<file path="src/rtl/mem_pkg.sv">
// rtl/mem_pkg.sv - op codes, FSM states and op classification for the MEM-stage access unit
package mem_pkg;

   typedef enum logic [3:0] {
      OP_LW  = 4'd0,
      OP_LB  = 4'd1,
      OP_LBU = 4'd2,
      OP_LH  = 4'd3,
      OP_LHU = 4'd4,
      OP_LWL = 4'd5,
      OP_LWR = 4'd6,
      OP_SW  = 4'd7,
      OP_SB  = 4'd8,
      OP_SH  = 4'd9,
      OP_SWL = 4'd10,
      OP_SWR = 4'd11,
      OP_NOP = 4'd15
   } op_e;

   typedef enum logic {
      ST_IDLE  = 1'b0,
      ST_WRITE = 1'b1
   } state_e;

   function automatic logic is_misaligned(input logic [3:0] op, input logic [1:0] b);
      case (op)
         OP_LH, OP_LHU, OP_SH: return b[0];
         OP_LW, OP_SW:         return b != 2'd0;
         default:              return 1'b0;
      endcase
   endfunction

   function automatic logic is_load(input logic [3:0] op);
      return op inside {OP_LW, OP_LB, OP_LBU, OP_LH, OP_LHU, OP_LWL, OP_LWR};
   endfunction

   // Stores that cover the whole word need no read of the old contents
   function automatic logic is_full_store(input logic [3:0] op, input logic [1:0] b);
      return (op == OP_SW && b == 2'd0) || (op == OP_SWL && b == 2'd0) ||
             (op == OP_SWR && b == 2'd3);
   endfunction

   function automatic logic is_rmw(input logic [3:0] op, input logic [1:0] b);
      case (op)
         OP_SB:   return 1'b1;
         OP_SH:   return !b[0];
         OP_SWL:  return b != 2'd0;
         OP_SWR:  return b != 2'd3;
         default: return 1'b0;
      endcase
   endfunction

endpackage

</file>
<file path="src/rtl/mem_align_merge.sv">
// rtl/mem_align_merge.sv - big-endian load alignment/extension and store-word merge
module mem_align_merge
   import mem_pkg::*;
(
   input  logic [3:0]  op_i,
   input  logic [1:0]  b_i,
   input  logic [31:0] w_i,
   input  logic [31:0] rt_i,
   output logic [31:0] load_o,
   output logic [31:0] store_o
);

   logic [4:0]  sh_b;
   logic [4:0]  sh_nb;
   logic [7:0]  byte_sel;
   logic [15:0] half_sel;

   // Byte 0 sits in the MSBs, so 8*(3-b) brings byte b down to bit 0
   assign sh_b  = {b_i, 3'b000};
   assign sh_nb = {~b_i, 3'b000};

   always_comb begin
      byte_sel = 8'(w_i >> sh_nb);
      half_sel = b_i[1] ? w_i[15:0] : w_i[31:16];
      load_o   = w_i;
      case (op_i)
         OP_LB:   load_o = {{24{byte_sel[7]}}, byte_sel};
         OP_LBU:  load_o = {24'd0, byte_sel};
         OP_LH:   load_o = {{16{half_sel[15]}}, half_sel};
         OP_LHU:  load_o = {16'd0, half_sel};
         OP_LWL:  load_o = (w_i << sh_b) | (rt_i & ~(32'hFFFF_FFFF << sh_b));
         OP_LWR:  load_o = (w_i >> sh_nb) | (rt_i & ~(32'hFFFF_FFFF >> sh_nb));
         default: load_o = w_i;
      endcase

      store_o = rt_i;
      case (op_i)
         OP_SB:   store_o = (w_i & ~(32'hFF00_0000 >> sh_b)) | ({24'd0, rt_i[7:0]} << sh_nb);
         OP_SH:   store_o = b_i[1] ? {w_i[31:16], rt_i[15:0]} : {rt_i[15:0], w_i[15:0]};
         OP_SWL:  store_o = (w_i & ~(32'hFFFF_FFFF >> sh_b)) | (rt_i >> sh_b);
         OP_SWR:  store_o = (w_i & ~(32'hFFFF_FFFF << sh_nb)) | (rt_i << sh_nb);
         default: store_o = rt_i;
      endcase
   end

endmodule

</file>
<file path="src/rtl/mem_access_unit.sv">
// rtl/mem_access_unit.sv - MEM-stage load/store unit with RMW FSM and MEM/WB result register
module mem_access_unit
   import mem_pkg::*;
(
   input  logic        clk,
   input  logic        rst,
   input  logic        in_valid,
   input  logic [3:0]  in_op,
   input  logic [31:0] in_addr,
   input  logic [31:0] in_wdata,
   input  logic [4:0]  in_rd,
   output logic        stall,
   output logic        Mem_Wr_en,
   output logic [31:0] Data_Addr,
   output logic [31:0] Din,
   input  logic [31:0] Dout,
   output logic        wb_valid,
   output logic [4:0]  wb_rd,
   output logic [31:0] wb_data,
   output logic        addr_err
);

   state_e      state_q, state_d;
   logic [3:0]  op_q;
   logic [1:0]  b_q;
   logic [31:0] w_q, rt_q;
   logic [29:0] waddr_q;
   logic        wb_valid_q, addr_err_q;
   logic [4:0]  wb_rd_q;
   logic [31:0] wb_data_q;

   logic [1:0]  b;
   logic        misal, take_rmw, take_load;
   logic [3:0]  m_op;
   logic [1:0]  m_b;
   logic [31:0] m_w, m_rt, load_data, store_word;

   assign b     = in_addr[1:0];
   assign misal = in_valid && is_misaligned(in_op, b);

   always_comb begin
      state_d   = state_q;
      stall     = 1'b0;
      Mem_Wr_en = 1'b0;
      take_rmw  = 1'b0;
      take_load = 1'b0;
      Data_Addr = {in_addr[31:2], 2'b00};
      m_op      = in_op;
      m_b       = b;
      m_w       = Dout;
      m_rt      = in_wdata;
      case (state_q)
         ST_IDLE: begin
            take_rmw  = in_valid && is_rmw(in_op, b);
            take_load = in_valid && is_load(in_op) && !misal;
            stall     = take_rmw;
            Mem_Wr_en = in_valid && is_full_store(in_op, b);
            if (take_rmw) state_d = ST_WRITE;
         end
         ST_WRITE: begin
            // Upstream is free again; only latched copies drive the merge
            Mem_Wr_en = 1'b1;
            Data_Addr = {waddr_q, 2'b00};
            m_op      = op_q;
            m_b       = b_q;
            m_w       = w_q;
            m_rt      = rt_q;
            state_d   = ST_IDLE;
         end
      endcase
      // Reset must kill an in-flight write before the falling edge commits it
      if (rst) begin
         Mem_Wr_en = 1'b0;
         stall     = 1'b0;
      end
   end

   mem_align_merge u_align_merge (
      .op_i    (m_op),
      .b_i     (m_b),
      .w_i     (m_w),
      .rt_i    (m_rt),
      .load_o  (load_data),
      .store_o (store_word)
   );

   assign Din = store_word;

   always_ff @(posedge clk or posedge rst) begin
      if (rst) begin
         state_q    <= ST_IDLE;
         op_q       <= OP_NOP;
         b_q        <= 2'd0;
         w_q        <= 32'd0;
         rt_q       <= 32'd0;
         waddr_q    <= 30'd0;
         wb_valid_q <= 1'b0;
         wb_rd_q    <= 5'd0;
         wb_data_q  <= 32'd0;
         addr_err_q <= 1'b0;
      end else begin
         state_q    <= state_d;
         wb_valid_q <= take_load;
         addr_err_q <= (state_q == ST_IDLE) && misal;
         if (take_rmw) begin
            op_q    <= in_op;
            b_q     <= b;
            w_q     <= Dout;
            rt_q    <= in_wdata;
            waddr_q <= in_addr[31:2];
         end
         if (take_load) begin
            wb_rd_q   <= in_rd;
            wb_data_q <= load_data;
         end
      end
   end

   assign wb_valid = wb_valid_q;
   assign wb_rd    = wb_rd_q;
   assign wb_data  = wb_data_q;
   assign addr_err = addr_err_q;

endmodule

</file>
<file path="config.mk">
export PLATFORM = asap7
export DESIGN_NAME = mem_access_unit
export DESIGN_NICKNAME = d
export VERILOG_FILES = /design/src/rtl/mem_pkg.sv /design/src/rtl/mem_align_merge.sv /design/src/rtl/mem_access_unit.sv
export SDC_FILE = /design/constraint.sdc
export NUM_CORES = 1
export LEC_CHECK = 0
export ABC_CLOCK_PERIOD_IN_PS = 1897
export CORE_MARGIN = 2.5
export CORE_UTILIZATION = 60
export CORNER = WC
export DETAILED_ROUTE_END_ITERATION = 8
export DONT_BUFFER_PORTS = 1
export PLACE_DENSITY_LB_ADDON = 0.1
export REMOVE_ABC_BUFFERS = 1
export SLEW_MARGIN = 20
export SYNTH_ARGS = -nofsm -noshare
export SYNTH_HDL_FRONTEND = slang
export SYNTH_SLANG_ARGS = --single-unit
export TNS_END_PERCENT = 1
</file>
<file path="constraint.sdc">
# times in ps, capacitances in fF
create_clock -name clk -period 1897 [get_ports clk]
set_clock_uncertainty 20 [all_clocks]
set_input_delay 474.25 -clock clk [delete_from_list [all_inputs] [get_ports clk]]
set_output_delay 474.25 -clock clk [all_outputs]
set_load 3 [all_outputs]
</file>
==> results_dict.tcl, run 1 <==
set metrics [dict create \
    grt_pass1_wl_um 7396 \
    die_h_um 22.07 \
    p_sw_mw 0.09120 \
    yosys-top-cells-area "DFFASRHQNx1, OA21x2, NAND2x1, AO21x1, AND2x2" \
    cts.repair.resized 0 \
    power_frac_clock_pct 25.9 \
    cts_tree "built" \
    min_path_type "flip-flop to flip-flop" \
    multi_input_comb_area_um2 109.0 \
    areaGrowthSynthToFinish_pct 4.063 \
    pwr-share-comb_pct 37.9 \
    status "finished clean" \
    seq_area_frac_synth_pct 30.37 \
    cts_post_setup_buffers_inserted 0 \
    fin_crit_ps 1499 \
    wire_per_inst_um 3.218 \
    drc 0 \
    ys_seq_elements 140 \
    start_util_pct 61.38 \
    cts_buffers 17 \
    finalInstanceArea_um2 181.9 \
    p_per_area_nw_per_um2 1454 \
    p_int_mw 0.1714 \
    synth_largest_area_cell "DFFASRHQNx1" \
    cts.path.max_buffers 2 \
    totalWireLength_um 5143 \
    drtAntennaViolNets 0 \
    row_count 62 \
    port-buffer-count 0 \
    clock_latency_ps 128 \
    start_kind "flip-flop" \
    finalHoldViolations 0 \
    cts-hold-fix-buffers 0 \
    drt_iter0_drc 529 \
    synth-main-ff-cell "DFFASRHQNx1" \
    crit_path_end_kind "output pin" \
    rsz0062_at_grt "no" \
    grt_max_degree 83 \
    register_area_um2 53.07 \
    drt_pass1_iterations 4 \
    synth_top_area_share_pct 30.37 \
    p_seq_share_pct 36.3 \
    grt_pass1_vias 12260 \
    avgSynthCellArea_um2 0.1246 \
    gp_congestion 0.6199 \
    yosys_warnings 1 \
    yosysUniqueCellTypes 41 \
    h-tree-depth 4 \
    path_clk_slew_ps 25 \
    avgViaCountPerCell 9.214 \
    io_pins 213 \
    root_buffer "BUFx4" \
    wl_m2_um 1594 \
    crit_required_ps 1403 \
    m4_length_um 999 \
    synthCells 1403 \
    layout-drive-gt1-share_pct 39.21 \
    globalRoute.totalOverflow 0 \
    tightest_slew_ps 254.8 \
    vias 14720 \
    placed_cell_area_um2 176.7 \
    dieArea_um2 487.0 \
    cellLeakagePower_nw 1779 \
    utilization_pct 63.87 \
    nFillCells 1618 \
    ir_drop_mv 0.6517 \
    track_usage_pct 12.13 \
    place_hpwl_um 3581 \
    slew_headroom_pct 20.36 \
    timing.final.crit_share_pct 79.01 \
    clock.fmax_ghz 0.6672 \
    maxSlewViolCount 0 \
    clock_sinks 140 \
    setup_violations 0 \
    synth_area_um2 174.8 \
    coreArea_um2 284.7 \
    switching_share_pct 34.49 \
    final_nets 1570 \
    critical_path_class "flip-flop to output pin" \
    diodes 0 \
    routed-wl-m3_um 2271 \
    die_x_um 22.07 \
    crit_fanout 70 \
    maxCapViolations 0 \
    async_reset_ff_share_pct 100.0 \
    worstPathArrival_ps 1005 \
]
-- kinds of logic (layout without fill, tap and decap cells) --
logic type	count (synthesis)	after routing	synth area share, %
DFF	140	140	30.37
buffers and inverters	181	112	7.233
xor gates and xnor gates	1	1	0.09177
other	2	142	0.05005
and+or+nand+nor	531	531	27.20
AOI/OAI and AO/OA	548	548	35.06
-- worst max-delay path, cell delays in order, from the launching register on --
cell and delay, ps:
DFFASRHQNx1 80, BUFx2 97, INVx11 68, NAND2x1 41, BUFx2 98, AND2x2 147, BUFx3 116, AND2x2 67
AO21x1 51, AO221x1 78
-- final cells by class --
type                       count  share of cell area, %
timing repair buffer          23                  1.162
tie                          142                  3.415
multi-input combinational   1080                  59.92
inverter                      58                  1.507
tap                          124                  1.988
sequential                   140                  29.18
clock buffer                  23                  2.461
clock inverter                 8                 0.3688
-- synth_stat cells, drive strengths merged, types with 6 or more instances --
library cell / count
NAND2: 212
OR4: 10
OA222: 6
AO222: 21
OA21: 220
OR2: 67
DFFASRHQN: 140
AO32: 46
AND4: 44
AND2: 111
OA22: 25
INV: 58
OA211: 59
NOR2: 13
AO221: 26
BUF: 123
AO21: 123
AND3: 24
OR3: 48
-- stage by stage --
step	instances	total power [mW]	TNS [ps]	hold slack, ps	setup slack [ps]
floorplan	1420	0.1868	-490.5	59.94	-473.9
global placement	1567	0.1955	0	72.01	417.9
detailed placement	1567	0.1965	0	75.21	413.4
CTS	1598	0.2644	0	75.16	412.2
global route	1598	0.2718	0	79.33	370.4
finish	1598	0.2644	0	76.22	398.2
-- final timing paths --
check                                       start                 endpoint  slack [ps]  depth (start not counted)
max                             state_q$_DFF_PP0_                  Din[25]         398                          9
min                        wb_data[7]$_DFFE_PP0P_   wb_data[7]$_DFFE_PP0P_          76                          1
max reg2reg                     state_q$_DFF_PP0_  wb_data[11]$_DFFE_PP0P_        1004                         10
min reg2reg                wb_data[7]$_DFFE_PP0P_   wb_data[7]$_DFFE_PP0P_          76                          1
max in group asynchronous                     rst      w_q[20]$_DFFE_PP0P_        1214                          3
min in group asynchronous                     rst  waddr_q[14]$_DFFE_PP0P_         319                          1
-- cell usage in the layout (no fill, tap or decap), drive strengths merged, types with 2 or more instances in the layout --
| master | synthesis | final |
|---|---|---|
| AND2 | 111 | 111 |
| AOI21 | 3 | 3 |
| TIELO | 1 | 2 |
| NOR2 | 13 | 13 |
| OR2 | 67 | 67 |
| OA222 | 6 | 6 |
| AND4 | 44 | 44 |
| AO211 | 4 | 4 |
| OA21 | 220 | 220 |
| BUF | 123 | 46 |
| OA22 | 25 | 25 |
| OR4 | 10 | 10 |
| AO222 | 21 | 21 |
| AO22 | 4 | 4 |
| OAI21 | 2 | 2 |
| INV | 58 | 66 |
| DFFASRHQN | 140 | 140 |
| OR3 | 48 | 48 |
| AOI22 | 4 | 4 |
| TIEHI | 1 | 140 |
| OA211 | 59 | 59 |
| AND3 | 24 | 24 |
| AO221 | 26 | 26 |
| AO21 | 123 | 123 |
| NAND2 | 212 | 212 |
| AO32 | 46 | 46 |
| AO31 | 2 | 2 |
-- registers in the layout, summed over array words and instances, names as in the netlist --
| name | flops |
|---|---|
| rt_q | 32 |
| w_q | 32 |
| wb_data | 32 |
| waddr_q | 30 |
| wb_rd | 5 |
| op_q | 4 |
| b_q | 2 |
| addr_err | 1 |
| state_q | 1 |
| wb_valid | 1 |
-- power groups by stage --
| stage | sequential [mW] | combinational (mW) | clock, mW |
|---|---|---|---|
| finish | 0.0959 | 0.100 | 0.0684 |
| global route | 0.0969 | 0.104 | 0.0708 |
| CTS | 0.0959 | 0.0996 | 0.0688 |
| detailed placement | 0.0971 | 0.0994 | 0 |
| global placement | 0.0969 | 0.0986 | 0 |
| floorplan | 0.0966 | 0.0901 | 0 |
-- layer usage --
layer | share of wire [%] | track usage [%]
M5 | 5.2 | 3.926
M4 | 19 | 7.332
M7 | 0.019 | 0
M3 | 44 | 22.46
M6 | 0.078 | 0
M2 | 31 | 26.11
(Power assumes the default switching activity.)
==> run 2, diff against run 1 <==
- ABC_AREA: default -> 1
- ABC_CLOCK_PERIOD_IN_PS: 1897 -> 1560
- clock period: 1897 -> 1560 ps (I/O delays scaled with it)
==> results_dict.tcl, run 2 <==
set metrics [dict create \
    status "finished clean" \
    synthMostInstantiatedCell "NOR2x1" \
    place_hpwl_um 3805 \
    cellLeakagePower_nw 1966 \
    synth_largest_area_cell "DFFASRHQNx1" \
    clock_latency_ps 132 \
    wire_per_inst_um 2.688 \
    min_path_type "flip-flop to flip-flop" \
    start_kind "input pin" \
    coreArea_um2 330.2 \
    async_reset_ff_share_pct 100.0 \
    yosysUniqueCellTypes 30 \
    p_per_area_nw_per_um2 1657 \
    critical_path_class "input pin to output pin" \
    maxSlewViolCount 0 \
    drc 0 \
    synth_top_area_share_pct 26.40 \
    track_usage_pct 11.34 \
    grt_use_m2_pct 24.56 \
    drtAntennaViolNets 0 \
    synth-main-ff-cell "DFFASRHQNx1" \
    slowest_stage "NAND2x2" \
    cpLargestDelayFamily "simple AND/OR/NAND/NOR gates" \
    die_h_um 23.30 \
    crit_buf_inv 0 \
    grt_pass1_vias 13330 \
    drt_pass1_iterations 4 \
    path_clk_slew_ps 24 \
    synth-xor-area-share_pct 0 \
    tightest_slew_ps 243.5 \
    h-tree-depth 4 \
    synthCells 1702 \
    setup_violations 0 \
    drt_iter0_drc 386 \
    grt_use_m3_pct 22.07 \
    cts-hold-fix-buffers 0 \
    nFillCells 1844 \
    avgViaCountPerCell 7.838 \
    slew_headroom_pct 23.91 \
    root_buffer "BUFx4" \
    grt_pass1_wl_um 7732 \
    cp_slowest_stage_delay_ps 98 \
    synth_comb_area_leader "simple AND/OR/NAND/NOR gates" \
    layout_setup_ws_ps 277.3 \
    seq_area_frac_synth_pct 26.40 \
    yosys.area_share.simple_pct 35.13 \
    areaGrowthSynthToFinish_pct 5.867 \
    io_pins 213 \
    m4_usage_pct 6.231 \
    globalRoute.totalOverflow 0 \
    finalHoldViolations 0 \
    cts.repair.resized 0 \
    yosys_warnings 1 \
    maxCapViolations 0 \
    placed_cell_area_um2 204.0 \
    diodes 0 \
    die_x_um 23.30 \
    dpl_worst_slack_ps 272.6 \
    dieArea_um2 543.1 \
    final_nets 1894 \
    row_count 67 \
    finalInstanceArea_um2 212.8 \
    cts_buffers 17 \
    ir_drop_mv 0.6945 \
    crit_required_ps 1150 \
    cts_tree "built" \
    yosys-top-cells-area "DFFASRHQNx1, NOR2x1, NAND2x1, AO21x1, OAI21x1" \
    layout_common_cells "NOR2x1, NAND2x1, AO21x1" \
    totalWireLength_um 5195 \
    synth_area_um2 201.0 \
    synth_commonest_cells "NOR2x1, NAND2x1, AO21x1" \
    grt_busiest_layer "M2" \
    crit_path_end_kind "output pin" \
    avgSynthCellArea_um2 0.1181 \
    synth_compound_area_share_pct 31.07 \
    clock_sinks 140 \
    crit_fanout 16 \
    fin_crit_ps 1283 \
    port-buffer-count 0 \
    gp_congestion 0.5781 \
    layout-drive-gt1-share_pct 11.12 \
    path_cells "AND2x2 -> NOR2x1 -> NOR2x2 -> NAND2x2 -> NAND2x1 -> NAND2x2 -> NOR2x1 -> OAI21x1 -> NAND2x1" \
    clock.fmax_ghz 0.7796 \
    vias 15150 \
    worstPathArrival_ps 873 \
    ys_seq_elements 140 \
    timing.final.crit_share_pct 82.23 \
    grt_max_degree 81 \
    cts_post_setup_buffers_inserted 0 \
    rsz0062_at_grt "no" \
    cts.path.max_buffers 2 \
    layout_commonest_cell "NOR2x1" \
    synth_fa_ha_area_share_pct 0 \
    start_util_pct 60.89 \
]
==> run 2: cell types whose count changed after synthesis, moves of 43 or more <==
cell	before	now
OAI21x1	2	156
NOR2x1	13	300
AO21x1	122	213
AOI21x1	3	145
OA21x2	220	36
AO32x1	46	0
AND2x2	111	63
NAND2x1	211	290
OR2x2	67	2
AND4x1	44	1
OA211x2	59	1
==> run 2: layout make-up <==
class | count | area (um^2) | share of cell area, %
inverter | 96 | 4.257 | 2.000
tie | 142 | 6.211 | 2.918
sequential | 140 | 53.07 | 24.93
multi-input combinational | 1340 | 133.1 | 62.53
timing repair buffer | 49 | 6.503 | 3.055
tap | 134 | 3.907 | 1.836
clock inverter | 15 | 2.435 | 1.144
clock buffer | 17 | 3.368 | 1.582
==> run 2: cell families (layout without fill, tap and decap cells) <==
group,count (synthesis),count (layout)
AND/OR/NAND/NOR,758,758
AO/OA/AOI/OAI,582,582
flip-flops,140,140
buffers and inverters,220,177
other,2,142
==> run 2: stage by stage <==
| step | util, % | power (mW) | std cells | hold WS [ps] | setup TNS [ps] |
|---|---|---|---|---|---|
| floorplan | - | 0.2723 | 1718 | 69.18 | -305797 |
| detailed placement | 61.78 | 0.2711 | 1886 | 76.30 | 0 |
| CTS | 63.53 | 0.3521 | 1918 | 76.85 | 0 |
| global placement | 61.58 | 0.2692 | 1882 | 75.16 | 0 |
| global route | 64.46 | 0.3657 | 1933 | 77.20 | 0 |
| finish | 64.46 | 0.3526 | 1933 | 74.76 | 0 |
==> run 2: final timing paths <==
path | endpoint | slack [ps] | start | depth (start not counted)
max | Din[22] | 277 | in_op[3] | 9
min | op_q[3]$_DFFE_PP1P_ | 75 | op_q[3]$_DFFE_PP1P_ | 1
max reg2reg | wb_data[24]$_DFFE_PP0P_ | 698 | state_q$_DFF_PP0_ | 9
min reg2reg | op_q[3]$_DFFE_PP1P_ | 75 | op_q[3]$_DFFE_PP1P_ | 1
max in group asynchronous | rt_q[23]$_DFFE_PP0P_ | 903 | rst | 3
min in group asynchronous | waddr_q[15]$_DFFE_PP0P_ | 244 | rst | 1
==> run 2: worst register-to-register path: cells and delay by family, from the launching register on <==
kind            cells  stage delay, ps
compound gates      4             243
buf+inv             2             230
flops               1              96
simple gates        3             236
==> run 2: report_power, final <==
| group | internal, mW | switching (mW) | total (mW) | leakage (nW) |
|---|---|---|---|---|
| registers | 0.105 | 0.0173 | 0.122 | 330 |
| clock network | 0.0405 | 0.0404 | 0.0810 | 96.8 |
| logic | 0.0560 | 0.0917 | 0.149 | 1540 |
| total | 0.201 | 0.149 | 0.353 | 1970 |
==> run 2: metal layers <==
layer	vias to the layer above	routed length, um
M1	5624	-
M2	8262	1749
M3	1118	2439
M4	146	815
M5	0	191
M6	0	0
M7	-	0
==> run 3, diff against run 2 <==
- ABC_CLOCK_PERIOD_IN_PS: 1560 -> 1044
- CORE_UTILIZATION: 60 -> 59
- clock period: 1560 -> 1044 ps (I/O delays scaled with it)
==> results_dict.tcl, run 3 (same netlist as run 2, synthesis figures left out) <==
set metrics [dict create \
    status "finished clean" \
    io_pins 213 \
    hold_depth 1 \
    avgViaCountPerCell 7.810 \
    p_per_area_nw_per_um2 2472 \
    power_mw 0.5196 \
    reg2reg_from "state_q$_DFF_PP0_" \
    track_usage_pct 11.15 \
    drt_iter0_drc 363 \
    drc 0 \
    areaGrowthSynthToFinish_pct 4.554 \
    r2r_cells 9 \
    globalRoute.totalOverflow 0 \
    start_util_pct 60.35 \
    cellLeakagePower_nw 1901 \
    h-tree-depth 4 \
    timing.final.crit_share_pct 96.54 \
    min_to "op_q[3]$_DFFE_PP1P_" \
    crit_path_end_kind "output pin" \
    critical_path_class "flip-flop to output pin" \
    grt_max_degree 70 \
    coreArea_um2 333.1 \
    register_area_um2 53.07 \
    drt_pass1_iterations 4 \
    root_buffer "BUFx4" \
    grt_pass1_wl_um 7817 \
    gp_congestion 0.6004 \
    fin_cells 1929 \
    clock_sinks 140 \
    port-buffer-count 0 \
    layout_commonest_cell "NOR2x1" \
    fin_crit_ps 1008 \
    nFillCells 1951 \
    utilization_pct 63.10 \
    min_path_type "flip-flop to flip-flop" \
    hold_ws_ps 75.11 \
    dp_cells 1892 \
    cts_buffers 17 \
    cts_tree "built" \
    cts.path.max_buffers 2 \
    row_count 67 \
    dieArea_um2 550.3 \
    layout_common_cells "NOR2x1, NAND2x1, AO21x1" \
    crit_required_ps 763 \
    finalInstanceArea_um2 210.2 \
    reg2reg_setup_slack_ps 202 \
    tightest_slew_ps 247.9 \
    maxSlewViolCount 0 \
    clock.fmax_ghz 0.9922 \
    diodes 0 \
    wire_per_inst_um 2.688 \
    min_from "op_q[3]$_DFFE_PP1P_" \
    rsz0062_at_grt "no" \
    vias 15070 \
    grt_pass1_vias 13680 \
    worstPathArrival_ps 727 \
    start_kind "flip-flop" \
    place_hpwl_um 3864 \
    setup_violations 0 \
    regToRegEndpoint "w_q[16]$_DFFE_PP0P_" \
    die_h_um 23.46 \
    maxCapViolations 0 \
    ir_drop_mv 0.9658 \
    path_clk_slew_ps 22 \
    final_nets 1891 \
    finalHoldViolations 0 \
    clock_latency_ps 131 \
    layout-drive-gt1-share_pct 10.92 \
    cts-hold-fix-buffers 0 \
    crit_fanout 9 \
    multi_input_comb_area_um2 133.1 \
    slew_headroom_pct 22.54 \
    placed_cell_area_um2 204.4 \
    totalWireLength_um 5185 \
    drtAntennaViolNets 0 \
    die_x_um 23.46 \
]
run 3: per-stage QoR:
stage	setup WS [ps]	setup TNS, ps
after floorplan	-3083	-403205
final	36.16	0
after detailed placement	79.82	0
after CTS	26.80	0
after global placement	85.81	0
after global routing	2.010	0
run 3: per-layer routing:
layer	up-vias	part of all wire (%)	track usage [%]	wire (um)
M1	5617	-	-	-
M2	8344	34	23.64	1782
M3	958	47	21.88	2441
M4	146	14	5.539	734
M5	0	4.4	3.460	226
M6	0	0	0	0
M7	-	0	0	0
run 3: area by class of cell:
class | count | share of cell area, %
inverters | 96 | 2.025
clock inverters | 10 | 0.3746
tie cells | 142 | 2.955
flip-flops and latches | 140 | 25.25
multi-input cells | 1340 | 63.31
well taps | 134 | 1.859
repair buffers | 46 | 2.324
clock buffers | 21 | 1.901
run 3: critical path, cell delays in order, from the launching register on:
cell and delay, ps:
DFFASRHQNx1 112, BUFx3 52, AND2x2 36, NOR2x1 40, NOR2x2 60, NAND2x2 74
NOR2x2 58, NOR2x2 59, NOR2x1 35, AOI21x1 26, NAND2x1 39
run 3: worst max-delay path by stage:
stage,start,to,cells past startpoint
after floorplan,state_q$_DFF_PP0_,Din[6],6
after global placement,in_op[3],Din[6],9
after detailed placement,in_op[3],Din[22],9
after CTS,state_q$_DFF_PP0_,Din[14],10
after global routing,state_q$_DFF_PP0_,Din[19],11
final,state_q$_DFF_PP0_,Din[6],10
run 3: power by group:
| part | switching (mW) | internal [mW] |
|---|---|---|
| Combinational | 0.137 | 0.0820 |
| Sequential | 0.0258 | 0.157 |
| Clock | 0.0513 | 0.0651 |
run 3: repair_timing:
action | in CTS | in global routing
resized for setup | 0 | 5
setup buffers | 2 | 0
endpoints found under the setup margin | 31 | 7
